### config.mk
export PLATFORM = asap7
export DESIGN_NAME = mux41_rr_arbiter
export DESIGN_NICKNAME = d
export VERILOG_FILES = /design/src/rtl/mux41_rr_arbiter.sv
export SDC_FILE = /design/constraint.sdc
export NUM_CORES = 1
export LEC_CHECK = 0
export BUFFER_PORTS_ARGS = -buffer_cell BUFx2_ASAP7_75t_R
export CORE_MARGIN = 1.5
export CORE_UTILIZATION = 35
export CORNER = BC
export CTS_CLUSTER_DIAMETER = 40
export DETAILED_ROUTE_END_ITERATION = 16
export HOLD_SLACK_MARGIN = 3.0
export SLEW_MARGIN = 20
export SYNTH_ARGS = -nofsm -noshare
export SYNTH_HDL_FRONTEND = slang
export SYNTH_SLANG_ARGS = --single-unit
export TNS_END_PERCENT = 1
### constraint.sdc
# times in ps, capacitances in fF
create_clock -name clk -period 189 [get_ports clk]
set_input_delay 18.9 -clock clk [delete_from_list [all_inputs] [get_ports clk]]
set_output_delay 18.9 -clock clk [all_outputs]
set_load 2 [all_outputs]
### src/rtl/mux41_rr_arbiter.sv
// Round-robin arbiter driving the mux41 select for four requesters.
// Each owner holds the channel for a multi-beat transfer. The transfer ends on an
// accepted last beat, or when the owner drops its request. On release the grant
// moves straight to the next requester, so there is no dead cycle.
// Optional macro GRANT_TIMEOUT_EN adds a hold counter that forces a release once
// an owner has held the grant for MAX_HOLD cycles.
module mux41_rr_arbiter #(
  parameter int unsigned MAX_HOLD = 16,
  parameter int unsigned HOLD_W   = $clog2(MAX_HOLD)
) (
  input  logic       clk,
  input  logic       rst,
  input  logic [3:0] req,
  input  logic [3:0] last,
  input  logic       out_ready,
  output logic [3:0] gnt,
  output logic [1:0] sel,
  output logic       out_valid,
  output logic       busy,
  output logic       timeout
);

  localparam logic st_idle  = 1'b0;
  localparam logic st_grant = 1'b1;

  logic       state;
  logic [1:0] ptr;
  logic       accept;
  logic       rel_norm;
  logic       rel;
  logic       tmo;
  logic [3:0] cand;
  logic [1:0] base;
  logic       win_found;
  logic [1:0] win_idx;

  // Handshake and normal release: last beat accepted, or the owner abandons.
  always_comb begin
    busy      = (state == st_grant);
    out_valid = busy & req[sel];
    accept    = out_valid & out_ready;
    rel_norm  = busy & ((accept & last[sel]) | ~req[sel]);
    rel       = rel_norm | tmo;
  end

  // Scan from the pointer. During a grant, the candidate set is the handoff set:
  // the scan starts after the owner, and the owner is excluded.
  always_comb begin
    logic [1:0] idx;
    idx       = 2'd0;
    base      = busy ? sel + 2'd1 : ptr;
    cand      = busy ? (req & ~(4'b0001 << sel)) : req;
    win_found = 1'b0;
    win_idx   = base;
    // Descending offsets, so the lowest offset from base is the last to overwrite.
    for (int i = 3; i >= 0; i--) begin
      idx = base + 2'(i);
      if (cand[idx]) begin
        win_found = 1'b1;
        win_idx   = idx;
      end
    end
  end

`ifdef GRANT_TIMEOUT_EN
  logic [HOLD_W-1:0] hold_cnt;

  // A forced release only fires when no normal release happens in the same cycle.
  assign tmo = busy & ~rel_norm & (hold_cnt == HOLD_W'(MAX_HOLD - 1));

  // Hold counter clears on every new grant and counts each held cycle.
  always_ff @(posedge clk) begin
    if (rst) begin
      hold_cnt <= '0;
    end else if (!busy || rel) begin
      hold_cnt <= '0;
    end else begin
      hold_cnt <= hold_cnt + 1'b1;
    end
  end
`else
  logic unused_cfg;
  assign unused_cfg = ^{HOLD_W[0], MAX_HOLD[0]};
  assign tmo        = 1'b0;
`endif

  assign timeout = tmo;

  // Grant state: idle pickup, back-to-back handoff on release, or drop to idle.
  always_ff @(posedge clk) begin
    if (rst) begin
      state <= st_idle;
      gnt   <= 4'b0000;
      sel   <= 2'b00;
      ptr   <= 2'b00;
    end else if (!busy) begin
      if (win_found) begin
        state <= st_grant;
        gnt   <= 4'b0001 << win_idx;
        sel   <= win_idx;
      end
    end else if (rel) begin
      ptr <= sel + 2'd1;
      if (win_found) begin
        gnt <= 4'b0001 << win_idx;
        sel <= win_idx;
      end else begin
        state <= st_idle;
        gnt   <= 4'b0000;
      end
    end
  end

endmodule

# Yosys cells after proc, flatten, opt, wreduce, memory -nomap -nowiden
# Cells that the tools add are included.
# Widths: inputs -> output; s select.
# totals
register_bits,9
input_bits,11
out_inout_bits,9
elab_cells,59
# classes
n_addsub,4
order_cmp,5
eq_ne,1
n_shift,2
n_mux,32
bitwise,8
n_reduce_logical,3
# op_table
operator,n
$mux 4,5
$mux 2,8
$lt 2x3->1 const B,5
$mux 1,13
$bmux 1 s2,6
$shl 1x2->4 const A,2
$add 2x1->2 const B,2
$add 2x2->2 const B,2
$and 1x1->1,4
$and 4x4->4,1
$not 4->4,1
$reduce_and 2->1,2
$ne 2x1->1 const B,1
$reduce_bool 2->1,1
$not 1->1,1
$or 1x1->1,1

# Depth between registers and ports, before layout
# Gate-level depths: netlist of the first run.
# depth
depth_word,14
mapped_depth,8
mapped_depth_nobuf,7

# Least setup slack after synthesis of the first run
# Ideal clock, no wire load.
# synth_timing
path_type,register -> register
startpoint,register ptr[0]
endpoint,register gnt[1]
setup_ps,15.4
arrival_ps,203.5
required_time_ps,173.6
slack_ps,-29.8
path_stages_with_launch,8
path_buffers,0
period_less_slack_ps,218.8
cell_sequence,DFFHQNx1 NAND2x1 OAI21x1 AO21x1 OR4x2 NAND2x2 AND2x2 AO32x1
# synth_via
elab_chain_cells,12
elab_cells_between_ends,27
cone_classes,add/sub (3); shift (1); mux (21); reduce/logical (2)
# synth_lines
item,line_no,source
from (decl),27,logic [1:0] ptr;
from (signal assigned),103,ptr <= sel + 2'd1;
$mux 2 (*),51,base = busy ? sel + 2'd1 : ptr;
$add 2x2->2,57,idx = base + 2'(i);
$bmux 1 s2,58,if (cand[idx]) begin
$mux 1 (not written as such),58,
$mux 2 (4 in series),58,
$shl 1x2->4,"99, 105",
$mux 4,104,if (win_found) begin
$mux 4,102,end else if (rel) begin
$mux 4,96,end else if (!busy) begin
to (signal assigned),99,gnt <= 4'b0001 << win_idx;
to (signal assigned),105,gnt <= 4'b0001 << win_idx;
to (decl),16,"output logic [3:0] gnt,"
# Mark *: on every way between the ends. The rest lies on a longest branch, timed or not. The select of a mux whose other input is x is not followed.
# A chain may end at the register's enable or synchronous reset.

# Worst setup path in the final report of the first run
# layout_timing
startpoint,register sel[0]
endpoint,register gnt[3]
# layout_via
elab_chain_cells,14
elab_cells_between_ends,43
cone_classes,add/sub (4); eq/ne (1); shift (2); mux (26); bitwise (8); reduce/logical (2)
# layout_lines
item,line_no,source
from (decl),17,"output logic [1:0] sel,"
from (signal assigned),100,sel <= win_idx;
from (signal assigned),106,sel <= win_idx;
branches (longest 14 deep; another with $add 2x1->2),-,
# Parallel ways; which one is timed is not known. The select of a mux whose other input is x is not followed.

==> out/metrics.cfg, run 1 <==
[power_and_ir_drop]
p_comb_frac=0.735
p_switching_mw=0.297
swShare=0.402
seqPwrFrac=0.194
p_leak_nw=10.6
power_frac_clock=0.072
irDropWorstVdd_mv=16.9
pwr_density_cell_nw_per_um2=43600
p_int_mw=0.442

[timing]
fin_worst_skew_ps=1.27
grt_setup_unrepaired=true
drv_slew=0
period_share=1.12
tightest_slew_ps=36.6
hold_violations=0
relSlewSlack=0.886
max_freq_mhz=4720
timing.setup.tns_ps=-122
setup_viol=6
fin_crit_ps=212
finalWorstSetupSlack_ps=-22.8

[synthesis]
yosysUniqueCellTypes=28
synth_compound_area_frac=0.396
yosysSeqAreaShare=0.224
syn_nets=114
synthesis.area_um2=11.7
postSynth.asyncResetShare=0
synth_area_per_cell_um2=0.114
synth_flop_cell=DFFHQNx1
synth_comb_area_leader=compound AO/OA/AOI/OAI gates
synth_fa_ha_area_frac=0
ys_warn_count=1
yosysTopAreaCellShare=0.224
ys_ff_latch=9
yosysMostFrequentCell=INVx1
synth_top_area_cell=DFFHQNx1
yosys.area_share.simple=0.261
ys_top_cells_by_count=14 x INVx1, 13 x AO21x1, 12 x NAND2x1
synth_xor_area_frac=0.0137
netlist_instances=103
synthTopCellsByArea=DFFHQNx1 22%, OA211x2 10%, AO21x1 9.7%

[clocking]
cts_tree=built
clk_path_buf_depth=2
cts_max_level=1
clock_latency_ps=28
cts_made_buffers=3
clk_pin_slew_ps=13
ctsRootBufferMaster=BUFx2
clock_sinks=9

[floorplanning]
die_y_um=8.79
start_util=0.379
die-area_um2=77.2
die_x_um=8.79
io_pins=20
core_area_um2=30.9
rows=20

[cells_and_area]
diodes=0
final_area_um2=16.9
postLayoutCoreUtil=0.548
final_layout_size_suffix_gt1_frac=0.543
area_growth_pct=44.5
fin_cells=191
nets=163

[global_routing]
overflow=0
grt_pass1_wl_um=463
grt_pass1_vias=1097
track_usage=0.0457
grt_max_degree=12

[route]
first_iter_violations=10
wirelength_um=269
post-route-drc-count=0
viasPerCell=5.75
detail_route.wl_per_cell_um=1.41
vias=1098
antenna_left=0
first_pass_iters=3

[status]
violations=setup timing
status=finished with violations

[place]
portBuffers=18
gp_congestion=0.488
place_inst=184
dpl_cell_area_um2=16.3
dp_hpwl_um=226
dp_slack_ps=-29.1

[critical_path]
critPathArrivalTime_ps=238
cp-start-kind=flop
cpMostUsedCell=BUFx6f
critPathMaxStageDelay_ps=38
required_ps=215
r2r_start=sel[0]
crit_type=flop to flop
r2r_setup_slack_ps=-23
worst_setup_path_end_kind=flop
path_cells=BUFx6f -> AND2x4 -> AO21x1 -> AO22x2 -> BUFx6f -> OR3x1 -> AO211x2 -> AND4x2 -> AO32x1
r2r_cells=9
cp_max_fo=11
rr_endpoint=gnt[3]
crit_slowest_cell=DFFHQNx1

[worst_hold_path]
min_path_type=input port to flop
min_to=busy
hold_depth=3
min_from=rst

[run]
cap_violations=0

==> registers in the layout, indices dropped and copies added (netlist names) <==
signal / flops
gnt: 4
ptr: 2
sel: 2
busy: 1
==> logic make-up (layout without fill, tap and decap cells) <==
logic type / Yosys count / count (layout)
AO/OA/AOI/OAI: 42 / 42
AND/OR/NAND/NOR: 31 / 31
buffers and inverters: 19 / 67
flip-flops: 9 / 9
other: 1 / 1
XOR/XNOR: 1 / 1
==> worst max-delay path by stage <==
stage               startpoint  slack (ps)     end
CTS                     sel[0]         -21  gnt[3]
global route            sel[0]         -27  gnt[3]
detailed placement      ptr[0]         -29  gnt[3]
global placement        sel[0]         -25  gnt[3]
finish                  sel[0]         -23  gnt[3]
floorplan                 busy         -29  gnt[0]
==> area by class of cell <==
class                   count  area (um^2)
fillers                   178         14.0
flip-flops and latches      9         2.62
well taps                  40         1.17
inverters                  15        0.714
repair buffers             48         4.11
multi-input cells          74         7.99
tie cells                   1       0.0437
clock buffers               4        0.292
==> routing by layer <==
layer / wire length [um] / GRT usage / vias to the layer above
M1: - / - / 459
M2: 108 / 0.0964 / 583
M3: 135 / 0.0930 / 37
M4: 11 / 0.0112 / 19
M5: 14 / 0.0213 / 0
M6: 0 / 0 / 0
M7: 0 / 0 / -
==> through the flow <==
| stage | power [mW] | hold WS [ps] |
|---|---|---|
| 2_1_floorplan | 0.527 | 13.6 |
| 3_3_place_gp | 0.672 | 29.5 |
| 3_5_place_dp | 0.676 | 29.2 |
| 4_1_cts | 0.731 | 8.64 |
| 5_1_grt | 0.766 | 9.15 |
| 6_report | 0.738 | 10.0 |
==> power groups by stage <==
stage,clock network (mW),registers (mW),logic (mW)
final,0.0530,0.143,0.542
after global routing,0.0562,0.144,0.566
after detailed placement,0,0.146,0.531
after CTS,0.0538,0.143,0.534
after floorplan,0,0.148,0.380
after global placement,0,0.145,0.527
==> cells in the final DEF, fill, tap and decap left out, types with 2 or more instances in the layout <==
cell	netlist	final
NOR3x1	2	2
OA211x2	10	10
NOR2x1	4	4
OA21x2	4	4
BUFx3	0	27
AOI21x1	5	5
AO21x1	13	12
DFFHQNx1	9	9
AO22x2	2	2
AO32x1	5	5
INVx1	14	14
NAND2x1	12	12
AND2x2	5	3
BUFx2	1	22
BUFx6f	2	3
OAI21x1	2	2
AND2x4	1	3
==> repair_timing <==
action	in CTS	in global routing
cloned	0	0
hold buffers	1	0
pin swaps	6	6
setup buffers	0	2
resized for setup	1	2
endpoints found under the setup margin	8	9
endpoints found under the hold margin	1	0
==> critical path, delay by kind of cell, from the launching register on <==
kind                   cells  cell delay (ps)
flip-flops                 1               38
buffers and inverters      2               34
AO/OA/AOI/OAI              4               82
AND/OR/NAND/NOR            3               53
Note: power is estimated with default switching activity, not from simulation.
==> run 2, diff against run 1 <==
==> constraint.sdc (replaced) <==
# times in ps, capacitances in fF
create_clock -name clk -period 242 [get_ports clk]
set_input_delay 24.2 -clock clk [delete_from_list [all_inputs] [get_ports clk]]
set_output_delay 24.2 -clock clk [all_outputs]
set_load 2 [all_outputs]
==> out/metrics.cfg, run 2 (same netlist as run 1, synthesis figures left out) <==
[timing]
grt_setup_unrepaired=false
relSlewSlack=0.868
tightest_slew_ps=42.1
fin_worst_skew_ps=1.43
setup_viol=0
finalWorstSetupSlack_ps=21.3
whs_ps=15.1
drv_slew=0
max_freq_mhz=4530
fin_crit_ps=221
period_share=0.912
timing.setup.tns_ps=0
hold_violations=0

[critical_path]
cp-start-kind=flop
r2r_start=ptr[0]
critPathArrivalTime_ps=241
r2r_setup_slack_ps=21
worst_setup_path_end_kind=flop
rr_endpoint=gnt[3]
r2r_cells=7
crit_type=flop to flop
required_ps=262
cp_max_fo=5

[global_routing]
grt_pass1_vias=954
track_usage=0.0403
grt_pass1_wl_um=412
grt_max_degree=12
overflow=0

[power_and_ir_drop]
pwr_density_cell_nw_per_um2=34400
irDropWorstVdd_mv=12.4
p_leak_nw=8.33

[status]
status=complete, no violations

[cells_and_area]
area_growth_pct=23.9
layout_commonest_cell=BUFx2
final_layout_size_suffix_gt1_frac=0.449
final_cell_mix=23 x BUFx2, 14 x INVx1, 13 x AO21x1
largest_reg_flops=4
top_register=gnt
fillCellCount=171
multi_input_area_um2=7.86
top_regs=gnt x4, ptr x2, sel x2
diodes=0
seqCellArea_um2=2.62
nets=139

[floorplanning]
die-area_um2=77.2
core_area_um2=30.9
die_y_um=8.79
start_util=0.379
die_x_um=8.79
io_pins=20
rows=20

[route]
wl_m3_um=116
vias=1036
detail_route.wl_per_cell_um=1.49
first_pass_iters=2
wirelength_um=248
highest_layer=M5
first_iter_violations=5
post-route-drc-count=0
wl_m2_um=97
viasPerCell=6.20
wl_m4_um=20
antenna_left=0

[clocking]
cts_max_level=1
clock_latency_ps=28
postCtsSetupBuffers=0
clock_sinks=9
clk_pin_slew_ps=12
ctsRootBufferMaster=BUFx2
cts_tree=built
cts_made_buffers=3
clk_path_buf_depth=2

[place]
portBuffers=18
dp_hpwl_um=207
gp_congestion=0.479
dp_slack_ps=17.9

[run]
cap_violations=0

[worst_hold_path]
min_to=busy
min_from=rst
min_path_type=input port to flop
hold_depth=3

-- run 2: worst max path at each step --
stage / cells after the start / startpoint / slack [ps] / endpoint
after floorplan: 7 / ptr[0] / 23 / gnt[1]
after global placement: 7 / ptr[0] / 20 / gnt[3]
after detailed placement: 7 / ptr[0] / 18 / gnt[1]
after CTS: 7 / ptr[0] / 22 / gnt[1]
after global routing: 7 / ptr[0] / 14 / gnt[1]
final: 7 / ptr[0] / 21 / gnt[3]
-- run 2: metal layers --
metal	track usage	up-vias
M7	0	-
M6	0	0
M5	0.0197	0
M4	0.0144	19
M3	0.0772	58
M2	0.0860	548
M1	-	411
-- run 2: where the power goes --
group          internal [mW]  switching [mW]  total [mW]
sequential            0.0972          0.0142       0.111
clock                 0.0218          0.0188      0.0406
combinational          0.166           0.181       0.347
total                  0.285           0.214       0.499
-- run 2: layout make-up --
cell class | count | share of cell area
multi-input combinational | 74 | 0.541
sequential | 9 | 0.181
timing repair buffer | 24 | 0.126
tap | 40 | 0.0803
inverter | 15 | 0.0492
clock buffer | 4 | 0.0201
tie | 1 | 0.00301
-- run 2: critical path: stages, from the launching register on --
cell,delay (ps)
DFFHQNx1,50
NAND2x1,14
OA211x2,33
AO21x1,22
OR4x2,40
NAND2x2,14
AND2x2,19
AO32x1,18
-- run 2: per-stage QoR --
step	instance area, um^2	util	cells	power (mW)
finish	14.5	0.470	167	0.499
detailed placement	14.2	0.458	162	0.460
floorplan	11.7	-	103	0.408
global placement	14.2	0.458	162	0.457
global route	14.5	0.470	167	0.519
CTS	14.4	0.467	166	0.501
-- run 2: timing repair --
| action | CTS | global route |
|---|---|---|
| hold buffers | 0 | 1 |
| endpoints found under the hold margin | 0 | 1 |
| setup endpoints to repair | 0 | 0 |
| gates resized for setup | 0 | 0 |
==> run 3, diff against run 2 <==
==> constraint.sdc (replaced) <==
# times in ps, capacitances in fF
create_clock -name clk -period 210 [get_ports clk]
set_input_delay 21 -clock clk [delete_from_list [all_inputs] [get_ports clk]]
set_output_delay 21 -clock clk [all_outputs]
set_load 2 [all_outputs]
==> out/metrics.cfg, run 3 (same netlist as run 1, synthesis figures left out) <==
[power_and_ir_drop]
p_switching_mw=0.266
power_frac_clock=0.071
swShare=0.400
seqPwrFrac=0.195
irDropWorstVdd_mv=14.2
p_comb_frac=0.734
p_leak_nw=10.2
total_power_mw=0.665
p_int_mw=0.398
pwr_density_cell_nw_per_um2=40700

[cells_and_area]
diodes=0
area_growth_pct=39.3
nets=155
final_layout_size_suffix_gt1_frac=0.510
top_register=gnt
layout_commonest_cell=BUFx2
fillCellCount=196
final_area_um2=16.3
top_regs=gnt x4, ptr x2, sel x2
final_cell_mix=23 x BUFx2, 15 x BUFx3, 14 x INVx1
largest_reg_flops=4

[timing]
finalWorstSetupSlack_ps=-0.351
hold_violations=0
tightest_slew_ps=36.5
whs_ps=12.0
period_share=1.00
timing.setup.tns_ps=-0.545
drv_slew=0
relSlewSlack=0.886
fin_worst_skew_ps=1.38
setup_viol=2
max_freq_mhz=4750
grt_setup_unrepaired=true
fin_crit_ps=210

[route]
viasPerCell=5.91
wirelength_um=260
antenna_left=0
first_iter_violations=8
detail_route.wl_per_cell_um=1.42
first_pass_iters=2
post-route-drc-count=0
vias=1081

[critical_path]
crit_slowest_cell=DFFHQNx1
critPathMaxStageDelay_ps=38
cp-start-kind=flop
cpLargestDelayFamily=compound AO/OA/AOI/OAI gates
cpMostUsedCell=BUFx6f
worst_setup_path_end_kind=flop
critPathArrivalTime_ps=237
path_buf_inv=2
path_cells=BUFx6f -> AND2x2 -> AO21x1 -> AO22x2 -> BUFx6f -> OR3x1 -> AO211x2 -> AND4x2 -> AO32x1
required_ps=237
cp_max_fo=11
crit_type=flop to flop

[place]
dpl_cell_area_um2=15.3
portBuffers=18
gp_congestion=0.482
dp_slack_ps=-8.65
dp_hpwl_um=212

[global_routing]
track_usage=0.0420
overflow=0
grtUsagem2=0.0890
grt_util_m3=0.0817
grt_pass1_wl_um=430
busiest_layer=M2
grt_max_degree=12
m4_usage=0.0117
grt_pass1_vias=1057

[floorplanning]
core_area_um2=30.9
die-area_um2=77.2
die_y_um=8.79
die_x_um=8.79
io_pins=20
start_util=0.379
rows=20

[clocking]
ctsRootBufferMaster=BUFx2
clk_pin_slew_ps=13
cts_made_buffers=3
clock_sinks=9
cts_max_level=1
clk_path_buf_depth=2
clock_latency_ps=28
cts_tree=built

[status]
status=finished with violations
violations=setup timing

[run]
cap_violations=0

[worst_hold_path]
min_path_type=input port to flop

[run 3: changes by cell type in the layout (fill, tap and decap cells not counted), sizes merged]
cell / delta
BUF: +16
[run 3: timing repair]
item                                   in CTS  in global routing
pin swaps                                   4                 13
setup buffers                               2                  4
endpoints found under the hold margin       1                  0
gates resized for setup                     0                  2
setup endpoints to repair                   5                  6
hold buffers                                1                  0
[run 3: stage by stage]
stage,instances,utilization
floorplan,103,-
global placement,172,0.494
detailed placement,172,0.494
CTS,179,0.513
global route,183,0.528
finish,183,0.528
[run 3: power by group through the flow]
stage / combinational (mW) / sequential, mW / clock, mW
global route: 0.506 / 0.131 / 0.0505
detailed placement: 0.452 / 0.132 / 0
CTS: 0.464 / 0.130 / 0.0487
global placement: 0.450 / 0.132 / 0
floorplan: 0.342 / 0.133 / 0
finish: 0.487 / 0.130 / 0.0473
[run 3: path summary, 6_finish.rpt]
| path | startpoint | end | slack (ps) | depth (start not counted) |
|---|---|---|---|---|
| worst max-delay path | sel[0] | gnt[2] | -0.4 | 9 |
| worst max register to register | sel[0] | gnt[2] | -0.4 | 9 |
| worst min-delay path | rst | busy | 12 | 3 |
| worst min register to register | gnt[1] | gnt[1] | 48 | 2 |
[run 3: cell type report]
cell class,count,area (um^2),share of cell area
clock buffer,4,0.292,0.0179
tap,40,1.17,0.0714
inverter,15,0.714,0.0438
timing repair buffer,40,3.57,0.219
tie,1,0.0437,0.00268
multi-input combinational,74,7.92,0.485
sequential,9,2.62,0.161
[run 3: worst register-to-register path, stage by stage (launching register included)]
cell and delay, ps:
DFFHQNx1 38, BUFx6f 19, AND2x2 19, AO21x1 17, AO22x2 22, BUFx6f 14
OR3x1 21, AO211x2 21, AND4x2 17, AO32x1 21
[run 3: layer usage]
layer	up-vias	share of wire	wire (um)
M1	443	-	-
M2	564	0.39	102
M3	55	0.47	122
M4	19	0.062	16
M5	0	0.073	19
M6	0	0	0
M7	-	0	0
